$ cat src/rtl/gpu_cmd_pkg.sv
// Shared types for the GPU command decoder: opcode encoding, per-opcode
// argument counts, the assembled command bundle and the FSM state encoding.
package gpu_cmd_pkg;

   localparam int OPC_W        = 4;
   localparam int IMM_W        = 24;
   localparam int CMD_DATA_W   = 32;
   localparam int CMD_MAX_ARGS = 3;

   typedef enum logic [OPC_W-1:0] {
      OPC_NOP       = 4'd0,
      OPC_CLEAR     = 4'd1,
      OPC_SET_COLOR = 4'd2,
      OPC_PIXEL     = 4'd3,
      OPC_LINE      = 4'd4,
      OPC_TRI       = 4'd5
   } opcode_e;

   typedef enum logic [1:0] {
      ST_HDR   = 2'd0,
      ST_ARG   = 2'd1,
      ST_ISSUE = 2'd2
   } state_e;

   // One fully assembled command; args[0] is the first word after the header.
   typedef struct packed {
      opcode_e                                   opcode;
      logic [IMM_W-1:0]                          imm;
      logic [1:0]                                argc;
      logic [CMD_MAX_ARGS-1:0][CMD_DATA_W-1:0]   args;
   } gpu_cmd_t;

   // Opcodes 6..15 have no defined meaning and are rejected.
   function automatic logic opc_legal(input logic [OPC_W-1:0] op);
      return (op <= 4'd5);
   endfunction

   // Number of argument words that follow a header with this opcode.
   function automatic logic [1:0] opc_argc(input logic [OPC_W-1:0] op);
      logic [1:0] n;
      case (op)
         4'd2, 4'd3: n = 2'd1;
         4'd4:       n = 2'd2;
         4'd5:       n = 2'd3;
         default:    n = 2'd0;
      endcase
      return n;
   endfunction

endpackage

$ cat src/rtl/gpu_cmd_decoder.sv
// Command decoder behind the input FIFO: pops a header plus 0-3 argument
// words, holds the assembled command on a valid/ready port until accepted,
// swallows NOPs and pulses illegal_op for unknown opcodes.
// Optional build macro CMD_DECODER_STATS_EN adds cmd_count / err_count.
module gpu_cmd_decoder
   import gpu_cmd_pkg::*;
#(
   parameter int DATA_W   = 32,
   parameter int MAX_ARGS = 3
) (
   input  logic              clk,
   input  logic              reset,
   input  logic              fifo_empty,
   input  logic [DATA_W-1:0] fifo_rdata,
   output logic              fifo_read,
   output logic              cmd_valid,
   input  logic              cmd_ready,
   output logic [3:0]        cmd_opcode,
   output logic [23:0]       cmd_imm,
   output logic [1:0]        cmd_argc,
   output logic [DATA_W-1:0] cmd_arg0,
   output logic [DATA_W-1:0] cmd_arg1,
   output logic [DATA_W-1:0] cmd_arg2,
   output logic              busy,
   output logic              illegal_op
`ifdef CMD_DECODER_STATS_EN
   ,
   output logic [15:0]       cmd_count,
   output logic [7:0]        err_count
`endif
);

   state_e     state_q, state_d;
   gpu_cmd_t   cmd_q, cmd_d;
   logic [1:0] idx_q, idx_d;
   logic       illegal_q, illegal_d;
   logic       pop;
   logic       hs;
   logic [3:0] hdr_op;

   // Pop whenever a fetch state sees a word; gated by reset so nothing is
   // consumed while the block is being cleared.
   assign pop       = !reset && !fifo_empty &&
                      ((state_q == ST_HDR) || (state_q == ST_ARG));
   assign fifo_read = pop;
   assign hs        = (state_q == ST_ISSUE) && cmd_ready;
   assign hdr_op    = fifo_rdata[31:28];

   // Next-state, argument capture and illegal-opcode detection.
   always_comb begin
      state_d   = state_q;
      cmd_d     = cmd_q;
      idx_d     = idx_q;
      illegal_d = 1'b0;
      case (state_q)
         ST_HDR: begin
            if (pop) begin
               if (hdr_op == 4'd0) begin
                  state_d = ST_HDR;
               end else if (!opc_legal(hdr_op)) begin
                  illegal_d = 1'b1;
               end else begin
                  cmd_d.opcode = opcode_e'(hdr_op);
                  cmd_d.imm    = fifo_rdata[23:0];
                  cmd_d.argc   = opc_argc(hdr_op);
                  cmd_d.args   = '0;
                  idx_d        = 2'd0;
                  state_d      = (opc_argc(hdr_op) == 2'd0) ? ST_ISSUE : ST_ARG;
               end
            end
         end
         ST_ARG: begin
            if (pop) begin
               if (int'(idx_q) < MAX_ARGS)
                  cmd_d.args[idx_q] = CMD_DATA_W'(fifo_rdata);
               idx_d = idx_q + 2'd1;
               if ((idx_q + 2'd1) == cmd_q.argc)
                  state_d = ST_ISSUE;
            end
         end
         ST_ISSUE: begin
            if (cmd_ready)
               state_d = ST_HDR;
         end
         default: state_d = ST_HDR;
      endcase
   end

   // State and command registers; reset drops any partial or pending command.
   always_ff @(posedge clk) begin
      if (reset) begin
         state_q   <= ST_HDR;
         cmd_q     <= '0;
         idx_q     <= 2'd0;
         illegal_q <= 1'b0;
      end else begin
         state_q   <= state_d;
         cmd_q     <= cmd_d;
         idx_q     <= idx_d;
         illegal_q <= illegal_d;
      end
   end

   assign cmd_valid  = (state_q == ST_ISSUE);
   assign busy       = (state_q != ST_HDR);
   assign illegal_op = illegal_q;
   assign cmd_opcode = cmd_q.opcode;
   assign cmd_imm    = cmd_q.imm;
   assign cmd_argc   = cmd_q.argc;
   assign cmd_arg0   = DATA_W'(cmd_q.args[0]);
   assign cmd_arg1   = DATA_W'(cmd_q.args[1]);
   assign cmd_arg2   = DATA_W'(cmd_q.args[2]);

`ifdef CMD_DECODER_STATS_EN
   logic [15:0] cmd_count_q, cmd_count_d;
   logic [7:0]  err_count_q, err_count_d;

   // Free-running wrap-around counters of accepted commands and rejected headers.
   always_comb begin
      cmd_count_d = cmd_count_q + 16'(hs);
      err_count_d = err_count_q + 8'(illegal_d);
   end

   // Counter registers, cleared with the rest of the block.
   always_ff @(posedge clk) begin
      if (reset) begin
         cmd_count_q <= 16'd0;
         err_count_q <= 8'd0;
      end else begin
         cmd_count_q <= cmd_count_d;
         err_count_q <= err_count_d;
      end
   end

   assign cmd_count = cmd_count_q;
   assign err_count = err_count_q;
`endif

endmodule

$ cat config.mk
export PLATFORM = asap7
export DESIGN_NAME = gpu_cmd_decoder
export DESIGN_NICKNAME = d
export VERILOG_FILES = /design/src/rtl/gpu_cmd_pkg.sv /design/src/rtl/gpu_cmd_decoder.sv
export SDC_FILE = /design/constraint.sdc
export NUM_CORES = 1
export LEC_CHECK = 0
export BUFFER_PORTS_ARGS = -buffer_cell BUFx2_ASAP7_75t_R
export CAP_MARGIN = 15
export CORE_MARGIN = 2.5
export CORE_UTILIZATION = 54
export CORNER = BC
export DETAILED_ROUTE_END_ITERATION = 6
export GPL_ROUTABILITY_DRIVEN = 0
export PLACE_DENSITY = 0.9
export SETUP_SLACK_MARGIN = 10.0
export SLEW_MARGIN = 20
export SYNTH_ARGS = -nofsm -noshare
export SYNTH_HDL_FRONTEND = slang
export SYNTH_SLANG_ARGS = --single-unit
export TNS_END_PERCENT = 50
$ cat constraint.sdc
# times in ps, capacitances in fF
create_clock -name clk -period 265 [get_ports clk]
set_clock_uncertainty 15 [all_clocks]
set_input_delay 13.25 -clock clk [delete_from_list [all_inputs] [get_ports clk]]
set_output_delay 13.25 -clock clk [all_outputs]
set_load 5 [all_outputs]
## Yosys cells after proc, flatten, opt, wreduce, memory -nomap -nowiden

Index checks and enable logic that the tools add are counted.

- Add/sub/neg operators: 1
- Multiply operators: 0
- Div/mod/pow operators: 0
- $lt $le $gt $ge: 4
- Equal/unequal tests: 15
- Shift operators: 0
- Muxes and demuxes: 28
- Bitwise gates (word level): 3
- Reduce and logical (&&, ||, !) cells: 17

Operators by type and width:

| kind | count |
|---|---|
| two-way mux 96 bit | 5 |
| case mux 96 bit (2 select lines) | 1 |
| bitwise mux 96 bit | 1 |
| demux 32 bit (select 2 bit) | 1 |
| two-way mux 32 bit | 1 |
| two-way mux 2 bit | 15 |
| case mux 2 bit (3 select lines) | 2 |
| AND reduction 5 bit | 2 |
| == test 4 x 2 -> 1 bit (second input constant) | 2 |
| == test 4 x 3 -> 1 bit (second input constant) | 2 |
| != test 2 x 1 -> 1 bit (second input constant) | 4 |
| != test 2 bit (second input constant) | 3 |
| AND reduction 6 bit | 1 |
| less-or-equal comparator 4 x 3 -> 1 bit (second input constant) | 1 |
| logical NOT 2 bit | 2 |
| logical NOT 4 bit | 1 |
| case mux 2 bit (2 select lines) | 1 |
| AND reduction 4 bit | 1 |
| nonzero test 2 bit | 2 |
| OR reduction 4 bit | 1 |
| logical AND 1 bit | 3 |
| < comparator 2 x 3 -> 1 bit (second input constant) | 1 |
| != test 3 x 1 -> 1 bit (second input constant) | 1 |
| inverter 1 bit | 3 |
| 10 further kinds | 11 |

- Bits in registers: 131
- Latch bits: 0
- Memory bits (writable): 0
- ROM bits: 0
- Input bits: 36
- Output and inout bits: 130
- Logic and storage cells: 77
- Memories: 0

## Logic depth before layout (Yosys ltp)

Gate-level depths: netlist (run 1).

- Word-level depth: 13
- Depth in mapped cells: 7

## Least setup slack after synthesis (run 1)

OpenSTA, ideal clock, no wires.

- Path kind: register to register
- Start point: reg state_q[1]
- End point: reg cmd_q, in the netlist cmd_arg1[10]
- Setup time: 6.3 ps
- Data arrival time: 184.0 ps
- Path slack: 59.7 ps
- Cell stages (with the launch flop): 7
- Clock period less this slack: 205.3 ps
- Path through: DFFHQNx1 NAND2x1 AOI21x1 OR3x2 BUFx6f AO22x1 AND2x2

- Cells in the longest elaborated chain, start to end: 5
- Elaborated cells on any way between the ends: 12

RTL lines:

| item | RTL line | source |
|---|---|---|
| start: declaration | gpu_cmd_decoder.sv:33 | `state_e state_q, state_d;` |
| start signal: assignment | gpu_cmd_decoder.sv:97 | `state_q <= state_d;` |
| == test 2 x 1 -> 1 bit or logical NOT 2 bit (tied branches) | gpu_cmd_decoder.sv:44, gpu_cmd_decoder.sv:55 |  |
| logical OR 1 bit | gpu_cmd_decoder.sv:44 | `((state_q == ST_HDR) \|\| (state_q == ST_ARG));` |
| logical AND 1 bit | gpu_cmd_decoder.sv:43 | `assign pop = !reset && !fifo_empty &&` |
| != test 2 bit (no line) | - |  |
| AND reduction 6 bit (no line) | - |  |
| end signal: assignment | gpu_cmd_decoder.sv:98 | `cmd_q <= cmd_d;` |
| end: declaration | gpu_cmd_decoder.sv:34 | `gpu_cmd_t cmd_q, cmd_d;` |

Parallel ways exist; a longest one is shown, timed or not.
A chain may end at the register's enable or synchronous reset.

## Final worst setup path (run 1)

- Start point: reg state_q[0]
- End point: reg cmd_q, in the netlist cmd_arg1[25]

Same word-level chain as after synthesis.

==> flow_summary.ini, run 1 <==
[run_status]
status = finished, final reports clean

[synth]
synth_nets = 667
ys_seq_elements = 131
syn_area_um2 = 81.79
synth_cells = 631
avgSynthCellArea_um2 = 0.1296
ys_warn_count = 1
yosysSeqAreaShare_pct = 46.70
ys_types = 24

[route]
drtIter0Drc = 167
drc = 0
wl_per_cell_um = 2.287
route.antenna.remaining_nets = 0
vias = 7260
drt-pass1-iter-count = 4
drt-total-wl_um = 2479
viasPerCell = 6.697

[global_routing]
grt_pass1_vias = 6772
grt_first_pass_wirelength_um = 3663
grt_busiest_layer = M3
grt_overflow_total = 0
grt_max_degree = 38
grt_use_m3_pct = 20.32
use_m4_pct = 5.390
grt.total_usage_pct = 9.648
use_m2_pct = 17.99

[placed_design]
io_buffers = 165
place_ws_ps = 39.75
placed_cells = 857
post_dp_cell_area_um2 = 94.06
place_hpwl_um = 1575

[sta]
hold_slack_ps = 2.637
max_slew_margin_pct = 59.02
fin_crit_sh_pct = 94.16
finalMaxSlewViolations = 0
worstMarginPinSlew_ps = 131.1
rsz0062_at_grt = no
tns_ps = 0
hold_viol_final = 0
setup_viol = 0
layout_min_cycle_time_ps = 249.5
fin_ws_ps = 15.49
fmax_mhz = 4008

[clocking]
path_clk_slew_ps = 12
clock_sinks = 131
clkLatencyLatePin_ps = 62
post_cts_resized = 0
htreeDepth = 4
cts_setup_buffers = 0
cts_tree = done
root_buffer = BUFx4
clock_path_buffers = 2
cts_made_buffers = 17

[power_and_ir_drop]
ir_drop_v = 0.006038
power.density_nw_per_um2 = 16400
p_leak_nw = 76.54

[floorplan]
initial_core_util_pct = 56.17
die_x_um = 17.31
dieArea_um2 = 299.5
core-area_um2 = 145.6
io_pins = 166
num_rows = 44
die_h_um = 17.31

[setup_path]
end_kind = register
timing.rr.start = state_q[0]$_SDFFE_PP0P_
critPathArrivalTime_ps = 290
critical_path_required_ps = 306
crit_fanout = 32
worstSetupStartpointType = register
timing.rr.end = cmd_arg1[25]$_SDFFE_PP0P_
rr_worst_depth = 6
rrSetupSlack_ps = 15
criticalPathCategory = reg -> reg

[final_layout]
fin_area_um2 = 114.0
diodes = 0
post_route_cells_drive_above_1_share_pct = 51.31
syn2layout_area_growth_pct = 39.32
mostFrequentLayoutCells = 362 x BUFx2, 133 x INVx1, 131 x DFFHQNx1
final_common_cell = BUFx2
instances_no_fill = 1084
layout.nets = 1020

[worst_hold_path]
whs_path_depth = 6
hold_path.class = in -> reg
min_to = cmd_arg2[27]$_SDFFE_PP0P_
hold_path_startpoint = fifo_rdata[27]

[job]
drv_cap = 0
registers in the layout, indices dropped and copies added (netlist names):
signal      count
cmd_imm        24
idx_q           2
state_q         2
cmd_argc        2
illegal_op      1
cmd_arg0       32
cmd_opcode      4
cmd_arg2       32
cmd_arg1       32
layer usage:
layer / wire length, um / share of wire (%) / vias to the layer above
M2: 753 / 30 / 3826
M3: 1249 / 50 / 598
M1: - / - / 2720
M4: 369 / 15 / 116
M6: 0 / 0 / 0
M7: 0 / 0 / -
M5: 107 / 4.3 / 0
repair_timing:
action | 4_1_cts | 5_1_grt
setup endpoints to repair | 0 | 0
hold endpoints to repair | 129 | 19
hold buffers | 178 | 18
cell type report:
type / instances / area [um^2]
repair buffers: 378 / 27.98
clock inverters: 5 / 0.3645
fillers: 571 / 31.67
clock buffers: 26 / 5.249
multi-input cells: 322 / 33.72
inverters: 134 / 5.876
flip-flops and latches: 131 / 38.20
well taps: 88 / 2.566
how the worst max path moves through the flow:
stage	slack (ps)	start	endpoint	depth (start not counted)
6_report	15	state_q[0]$_SDFFE_PP0P_	cmd_arg1[25]$_SDFFE_PP0P_	6
5_1_grt	14	state_q[0]$_SDFFE_PP0P_	cmd_arg1[25]$_SDFFE_PP0P_	6
4_1_cts	28	state_q[0]$_SDFFE_PP0P_	cmd_arg1[25]$_SDFFE_PP0P_	6
3_5_place_dp	40	state_q[0]$_SDFFE_PP0P_	cmd_arg1[11]$_SDFFE_PP0P_	5
3_3_place_gp	46	state_q[0]$_SDFFE_PP0P_	cmd_arg1[9]$_SDFFE_PP0P_	5
2_1_floorplan	60	state_q[1]$_SDFFE_PP0P_	cmd_arg1[10]$_SDFFE_PP0P_	6
kinds of logic after synthesis:
group / share of synthesized area, %
compound gates: 24.35
xor+xnor: 0.3922
buf+inv: 12.09
flops: 46.70
simple gates: 16.47
cells in the mapped netlist:
cell      instances  area share, %
AOI21x1          35            5.0
AO32x1            1           0.14
AOI211x1          3           0.64
NAND2x1          63            6.7
OR4x1             1           0.12
BUFx2            28            2.5
AND3x1            6           0.64
XNOR2x2           2           0.39
DFFHQNx1        131             47
NAND3x1           1           0.20
AO22x1           64             10
OR3x2             2           0.25
OR3x1             6           0.64
OA211x2          30            4.3
INVx1           134            7.2
NOR2x1            4           0.43
BUFx6f            9            1.6
BUFx4f            2           0.29
NOR3x1            2           0.39
AND2x2           66            7.1
BUFx3             5           0.53
OAI21x1           1           0.14
AO21x1           34            3.6
AOI221x1          1           0.25
stage by stage:
step | power [mW] | utilization [%]
6_report | 1.869 | 78.25
5_1_grt | 1.903 | 78.25
4_1_cts | 1.858 | 77.35
3_5_place_dp | 0.9740 | 64.59
3_3_place_gp | 0.9714 | 64.59
2_1_floorplan | 0.9332 | -
where the power goes:
group          total (mW)  switching [mW]  internal [mW]  leakage [nW]
Sequential          0.782          0.0124          0.770          21.6
Combinational       0.219           0.127         0.0925          49.7
Clock               0.867           0.311          0.556          5.21
Total                1.87           0.450           1.42          76.5
worst max-delay path: stages, from the launching register on:
cell and delay, ps:
DFFHQNx1 47, INVx1 24, OA211x2 34, OR3x2 49, AO22x1 34, AND2x2 14, BUFx2 13
No activity file was read; power rests on OpenSTA's default activity.
==> run 2: changes to the inputs <==
--- a/config.mk
+++ b/config.mk
@@ -5,14 +5,14 @@
 export SDC_FILE = /design/constraint.sdc
 export NUM_CORES = 1
 export LEC_CHECK = 0
-export BUFFER_PORTS_ARGS = -buffer_cell BUFx2_ASAP7_75t_R
 export CAP_MARGIN = 15
 export CORE_MARGIN = 2.5
-export CORE_UTILIZATION = 54
+export CORE_UTILIZATION = 55
 export CORNER = BC
 export DETAILED_ROUTE_END_ITERATION = 6
+export DONT_BUFFER_PORTS = 1
 export GPL_ROUTABILITY_DRIVEN = 0
-export PLACE_DENSITY = 0.9
+export PLACE_DENSITY = 0.81
 export SETUP_SLACK_MARGIN = 10.0
 export SLEW_MARGIN = 20
 export SYNTH_ARGS = -nofsm -noshare
==> flow_summary.ini, run 2 (synthesis gave the netlist of run 1 again) <==
[route]
drt-pass1-iter-count = 4
vias = 6695
viasPerCell = 6.959
route.antenna.remaining_nets = 0
drc = 0
wl_per_cell_um = 2.427
drt-total-wl_um = 2335
drtIter0Drc = 151

[global_routing]
grt_pass1_vias = 5775
use_m2_pct = 16.04
use_m4_pct = 5.517
grt.total_usage_pct = 8.633
grt_max_degree = 59
grt_busiest_layer = M3
grt_use_m3_pct = 17.08
grt_first_pass_wirelength_um = 3221
grt_overflow_total = 0

[final_layout]
mostFrequentLayoutCells = 246 x BUFx2, 133 x INVx1, 131 x DFFHQNx1
fillCellCount = 608
layout.nets = 897
fin_area_um2 = 105.0
post_route_cells_drive_above_1_share_pct = 44.51
syn2layout_area_growth_pct = 28.43
diodes = 0
final_common_cell = BUFx2
post-route-util_pct = 72.78

[clocking]
cts_tree = done
clock_path_buffers = 2
clock_sinks = 131
clkLatencyLatePin_ps = 62
path_clk_slew_ps = 11
cts_setup_buffers = 0
htreeDepth = 4
cts_made_buffers = 17
root_buffer = BUFx4

[setup_path]
worstSetupStartpointType = register
end_kind = register
crit_fanout = 58
criticalPathCategory = reg -> reg
critical_path_required_ps = 305
critPathArrivalTime_ps = 323

[floorplan]
dieArea_um2 = 295.6
num_rows = 44
io_pins = 166
core-area_um2 = 144.3
die_x_um = 17.19
die_h_um = 17.19
initial_core_util_pct = 56.67

[sta]
tns_ps = -201.6
layout_min_cycle_time_ps = 283.2
finalMaxSlewViolations = 0
max_slew_margin_pct = 39.12
fin_crit_sh_pct = 106.9
setup_viol = 15
hold_viol_final = 0
hold_slack_ps = 1.818
worstMarginPinSlew_ps = 194.8
fin_ws_ps = -18.19
fmax_mhz = 3531

[power_and_ir_drop]
ir_drop_v = 0.006287
power.density_nw_per_um2 = 17860
p_leak_nw = 68.68

[run_status]
failed_checks = negative setup slack
status = complete, but fails checks

[placed_design]
io_buffers = 0
post_dp_cell_area_um2 = 81.53
place_hpwl_um = 1454

[worst_hold_path]
hold_path.class = in -> reg

[job]
drv_cap = 0
run 2: cell count changes in the layout (fill, tap and decap cells not counted), sizes merged:
| cell | delta |
|---|---|
| BUF | -121 |
| INV | -1 |
run 2: power breakdown:
group / internal [mW] / switching, mW / total, mW
Clock: 0.577 / 0.309 / 0.886
Combinational: 0.0841 / 0.124 / 0.208
Sequential: 0.770 / 0.0124 / 0.782
run 2: timing repair:
item,CTS,global route
hold buffers,147,96
endpoints found under the hold margin,130,128
gates resized for setup,0,1
setup endpoints to repair,0,5
run 2: final cells by class:
| class | count | area (um^2) | area share [%] |
|---|---|---|---|
| inverter | 134 | 5.876 | 5.593 |
| multi-input combinational | 322 | 33.72 | 32.10 |
| clock inverter | 4 | 0.3208 | 0.3053 |
| timing repair buffer | 255 | 18.90 | 17.99 |
| clock buffer | 28 | 5.468 | 5.205 |
| sequential | 131 | 38.20 | 36.36 |
| tap | 88 | 2.566 | 2.443 |
run 2: worst max-delay path, cell delays in order, from the launching register on:
cell and delay (ps):
DFFHQNx1 53, NAND2x1 27, OR3x2 32, BUFx6f 19
OA211x2 55, BUFx2 15
run 2: path summary, 6_finish.rpt:
| path | startpoint | to | slack, ps | cells past startpoint |
|---|---|---|---|---|
| setup / recovery | state_q[1]$_SDFFE_PP0P_ | cmd_imm[11]$_SDFFE_PP0P_ | -18 | 5 |
| hold / removal | reset | cmd_arg0[0]$_SDFFE_PP0P_ | 2 | 4 |
| setup reg to reg | state_q[1]$_SDFFE_PP0P_ | cmd_imm[11]$_SDFFE_PP0P_ | -18 | 5 |
| hold reg to reg | cmd_opcode[2]$_SDFFE_PP0P_ | cmd_opcode[2]$_SDFFE_PP0P_ | 27 | 1 |
run 2: per-stage QoR:
stage	total power, mW	setup slack [ps]	std cells
6_report	1.876	-18.19	962
5_1_grt	1.911	-11.83	962
4_1_cts	1.841	19.39	866
3_5_place_dp	0.9290	39.70	687
3_3_place_gp	0.9270	43.83	687
2_1_floorplan	0.9332	59.67	631
run 2: metal layers:
layer | vias up | wire, um
M7 | - | 0
M5 | 0 | 120
M6 | 0 | 0
M4 | 123 | 361
M3 | 607 | 1144
M1 | 2475 | -
M2 | 3490 | 709
==> run 3: changes to the inputs <==
--- a/config.mk
+++ b/config.mk
@@ -5,6 +5,7 @@
 export SDC_FILE = /design/constraint.sdc
 export NUM_CORES = 1
 export LEC_CHECK = 0
+export ABC_AREA = 1
 export CAP_MARGIN = 15
 export CORE_MARGIN = 2.5
 export CORE_UTILIZATION = 55
@@ -18,4 +19,4 @@
 export SYNTH_ARGS = -nofsm -noshare
 export SYNTH_HDL_FRONTEND = slang
 export SYNTH_SLANG_ARGS = --single-unit
-export TNS_END_PERCENT = 50
+export TNS_END_PERCENT = 20
==> flow_summary.ini, run 3 <==
[sta]
tns_ps = 0
setup_viol = 0
fin_crit_sh_pct = 97.60
fmax_mhz = 3866
finalMaxSlewViolations = 0
hold_viol_final = 0
rsz0062_at_grt = no
layout_min_cycle_time_ps = 258.7
worstMarginPinSlew_ps = 180.3
max_slew_margin_pct = 43.65

[clocking]
cts_tree = done
clock_path_buffers = 2
path_clk_slew_ps = 12
clock_sinks = 131
htreeDepth = 4
cts_made_buffers = 17
clkLatencyLatePin_ps = 63
root_buffer = BUFx4

[floorplan]
io_pins = 166
initial_core_util_pct = 56.44
die_x_um = 18.51
num_rows = 49
dieArea_um2 = 342.6
die_h_um = 18.51
core-area_um2 = 177.9

[global_routing]
grt_overflow_total = 0
grt.total_usage_pct = 9.182
grt_max_degree = 59
grt_pass1_vias = 7245
grt_first_pass_wirelength_um = 3967

[synth]
synth_common_cells = 262 x INVx1, 224 x AOI21x1, 131 x DFFHQNx1
synthArstFlopShare_pct = 0
synth_nets = 918
synth_top_cell_by_area = DFFHQNx1
ys_seq_elements = 131
synth_most_common_cell = INVx1
ys_types = 22
ys_warn_count = 1
avgSynthCellArea_um2 = 0.1138
synth_cells = 882
syn_area_um2 = 100.4
synthTopCellsByArea = DFFHQNx1 38%, AOI21x1 26%, INVx1 11%, NAND2x1 9.1%, BUFx2 3.0%
yosysTopAreaCellShare_pct = 38.05
yosysSeqAreaShare_pct = 38.05
synth_ff_type = DFFHQNx1

[route]
routed-wl-m3_um = 1354
drt-pass1-iter-count = 4
route.m4.wl_um = 435
drt-m2-wl_um = 831
drt-total-wl_um = 2723
route.antenna.remaining_nets = 0
wl_per_cell_um = 2.243
drc = 0
drtIter0Drc = 147
vias = 8096
viasPerCell = 6.669

[setup_path]
crit_fanout = 29
critPathArrivalTime_ps = 300
end_kind = register
worstSetupStartpointType = register
critical_path_required_ps = 307
criticalPathCategory = reg -> reg

[final_layout]
post_route_cells_drive_above_1_share_pct = 29.75
diodes = 0
mostFrequentLayoutCells = 262 x INVx1, 240 x BUFx2, 224 x AOI21x1
multi_input_area_um2 = 45.71
register_area_um2 = 38.20
syn2layout_area_growth_pct = 23.66
layout.nets = 1139
fillCellCount = 764
final_common_cell = INVx1
instances_no_fill = 1214

[job]
drv_cap = 0

[power_and_ir_drop]
p_leak_nw = 75.68
ir_drop_v = 0.005319
p_total_mw = 2.109
power.density_nw_per_um2 = 16990

[placed_design]
place_hpwl_um = 1632
io_buffers = 0
placed_cells = 935

[run_status]
status = finished, final reports clean

[worst_hold_path]
hold_path.class = in -> reg
run 3: cell types whose count changed in the layout (fill, tap and decap cells not counted), moves of 32 or more:
cell and delta:
AOI21x1 +189, INVx1 +129, AND2x2 -65, AO22x1 -64
NAND2x1 +41, AO21x1 -32
run 3: layout make-up:
class                      instances  area share (%)
clock buffer                      24           4.134
clock inverter                     8          0.5520
inverter                         265           9.395
multi-input combinational        427           36.82
sequential                       131           30.77
tap                               98           2.302
timing repair buffer             261           16.03
run 3: per-layer routing:
metal | vias up | part of all wire [%] | global-route usage (%)
M7 | - | 0 | 0
M2 | 4226 | 31 | 18.31
M3 | 639 | 50 | 18.68
M1 | 3116 | - | -
M6 | 0 | 0 | 0
M5 | 0 | 3.7 | 2.555
M4 | 115 | 16 | 5.134
run 3: power by group:
group	switching, mW	internal, mW	leakage (nW)	total (mW)
combinational	0.290	0.126	48.7	0.416
sequential	0.0133	0.781	21.6	0.794
clock	0.335	0.564	5.44	0.899
run 3: timing repair:
action | in CTS | in global routing
setup endpoints to repair | 0 | 34
setup buffers | 0 | 5
hold endpoints to repair | 131 | 52
hold buffers | 197 | 45
run 3: logic make-up (layout without fill, tap and decap cells):
group,count (synthesis),after routing,share of synthesized area (%)
DFF,131,131,38.05
and+or+nand+nor,162,162,14.87
buffers and inverters,324,558,16.54
xor gates and xnor gates,4,4,0.6390
AOI/OAI and AO/OA,261,261,29.90
run 3: worst paths after layout:
| path | from | endpoint | slack, ps | depth (start not counted) |
|---|---|---|---|---|
| setup / recovery | idx_q[0]$_SDFFE_PP0P_ | cmd_arg2[2]$_SDFFE_PP0P_ | 6 | 7 |
| hold / removal | fifo_rdata[16] | cmd_arg1[16]$_SDFFE_PP0P_ | 3 | 7 |
| setup reg to reg | idx_q[0]$_SDFFE_PP0P_ | cmd_arg2[2]$_SDFFE_PP0P_ | 6 | 7 |
| hold reg to reg | cmd_arg0[1]$_SDFFE_PP0P_ | cmd_arg0[1]$_SDFFE_PP0P_ | 32 | 3 |
run 3: worst max-delay path, stage by stage, from the launching register on:
cell	delay [ps]
DFFHQNx1	55
INVx1	31
NOR2x1	15
BUFx3	29
NAND2x1	29
BUFx2	19
AOI21x1	7
BUFx2	16
run 3: stage by stage:
stage / area [um^2] / worst slack, ps / utilization (%) / hold WS (ps)
floorplan: 100.4 / 51.74 / - / 4.753
global placement: 99.89 / 32.20 / 56.15 / 7.443
detailed placement: 99.89 / 30.45 / 56.15 / 6.933
CTS: 120.4 / 12.89 / 67.67 / -44.45
global route: 124.1 / 5.456 / 69.79 / -0.2817
finish: 124.1 / 6.349 / 69.79 / 2.940
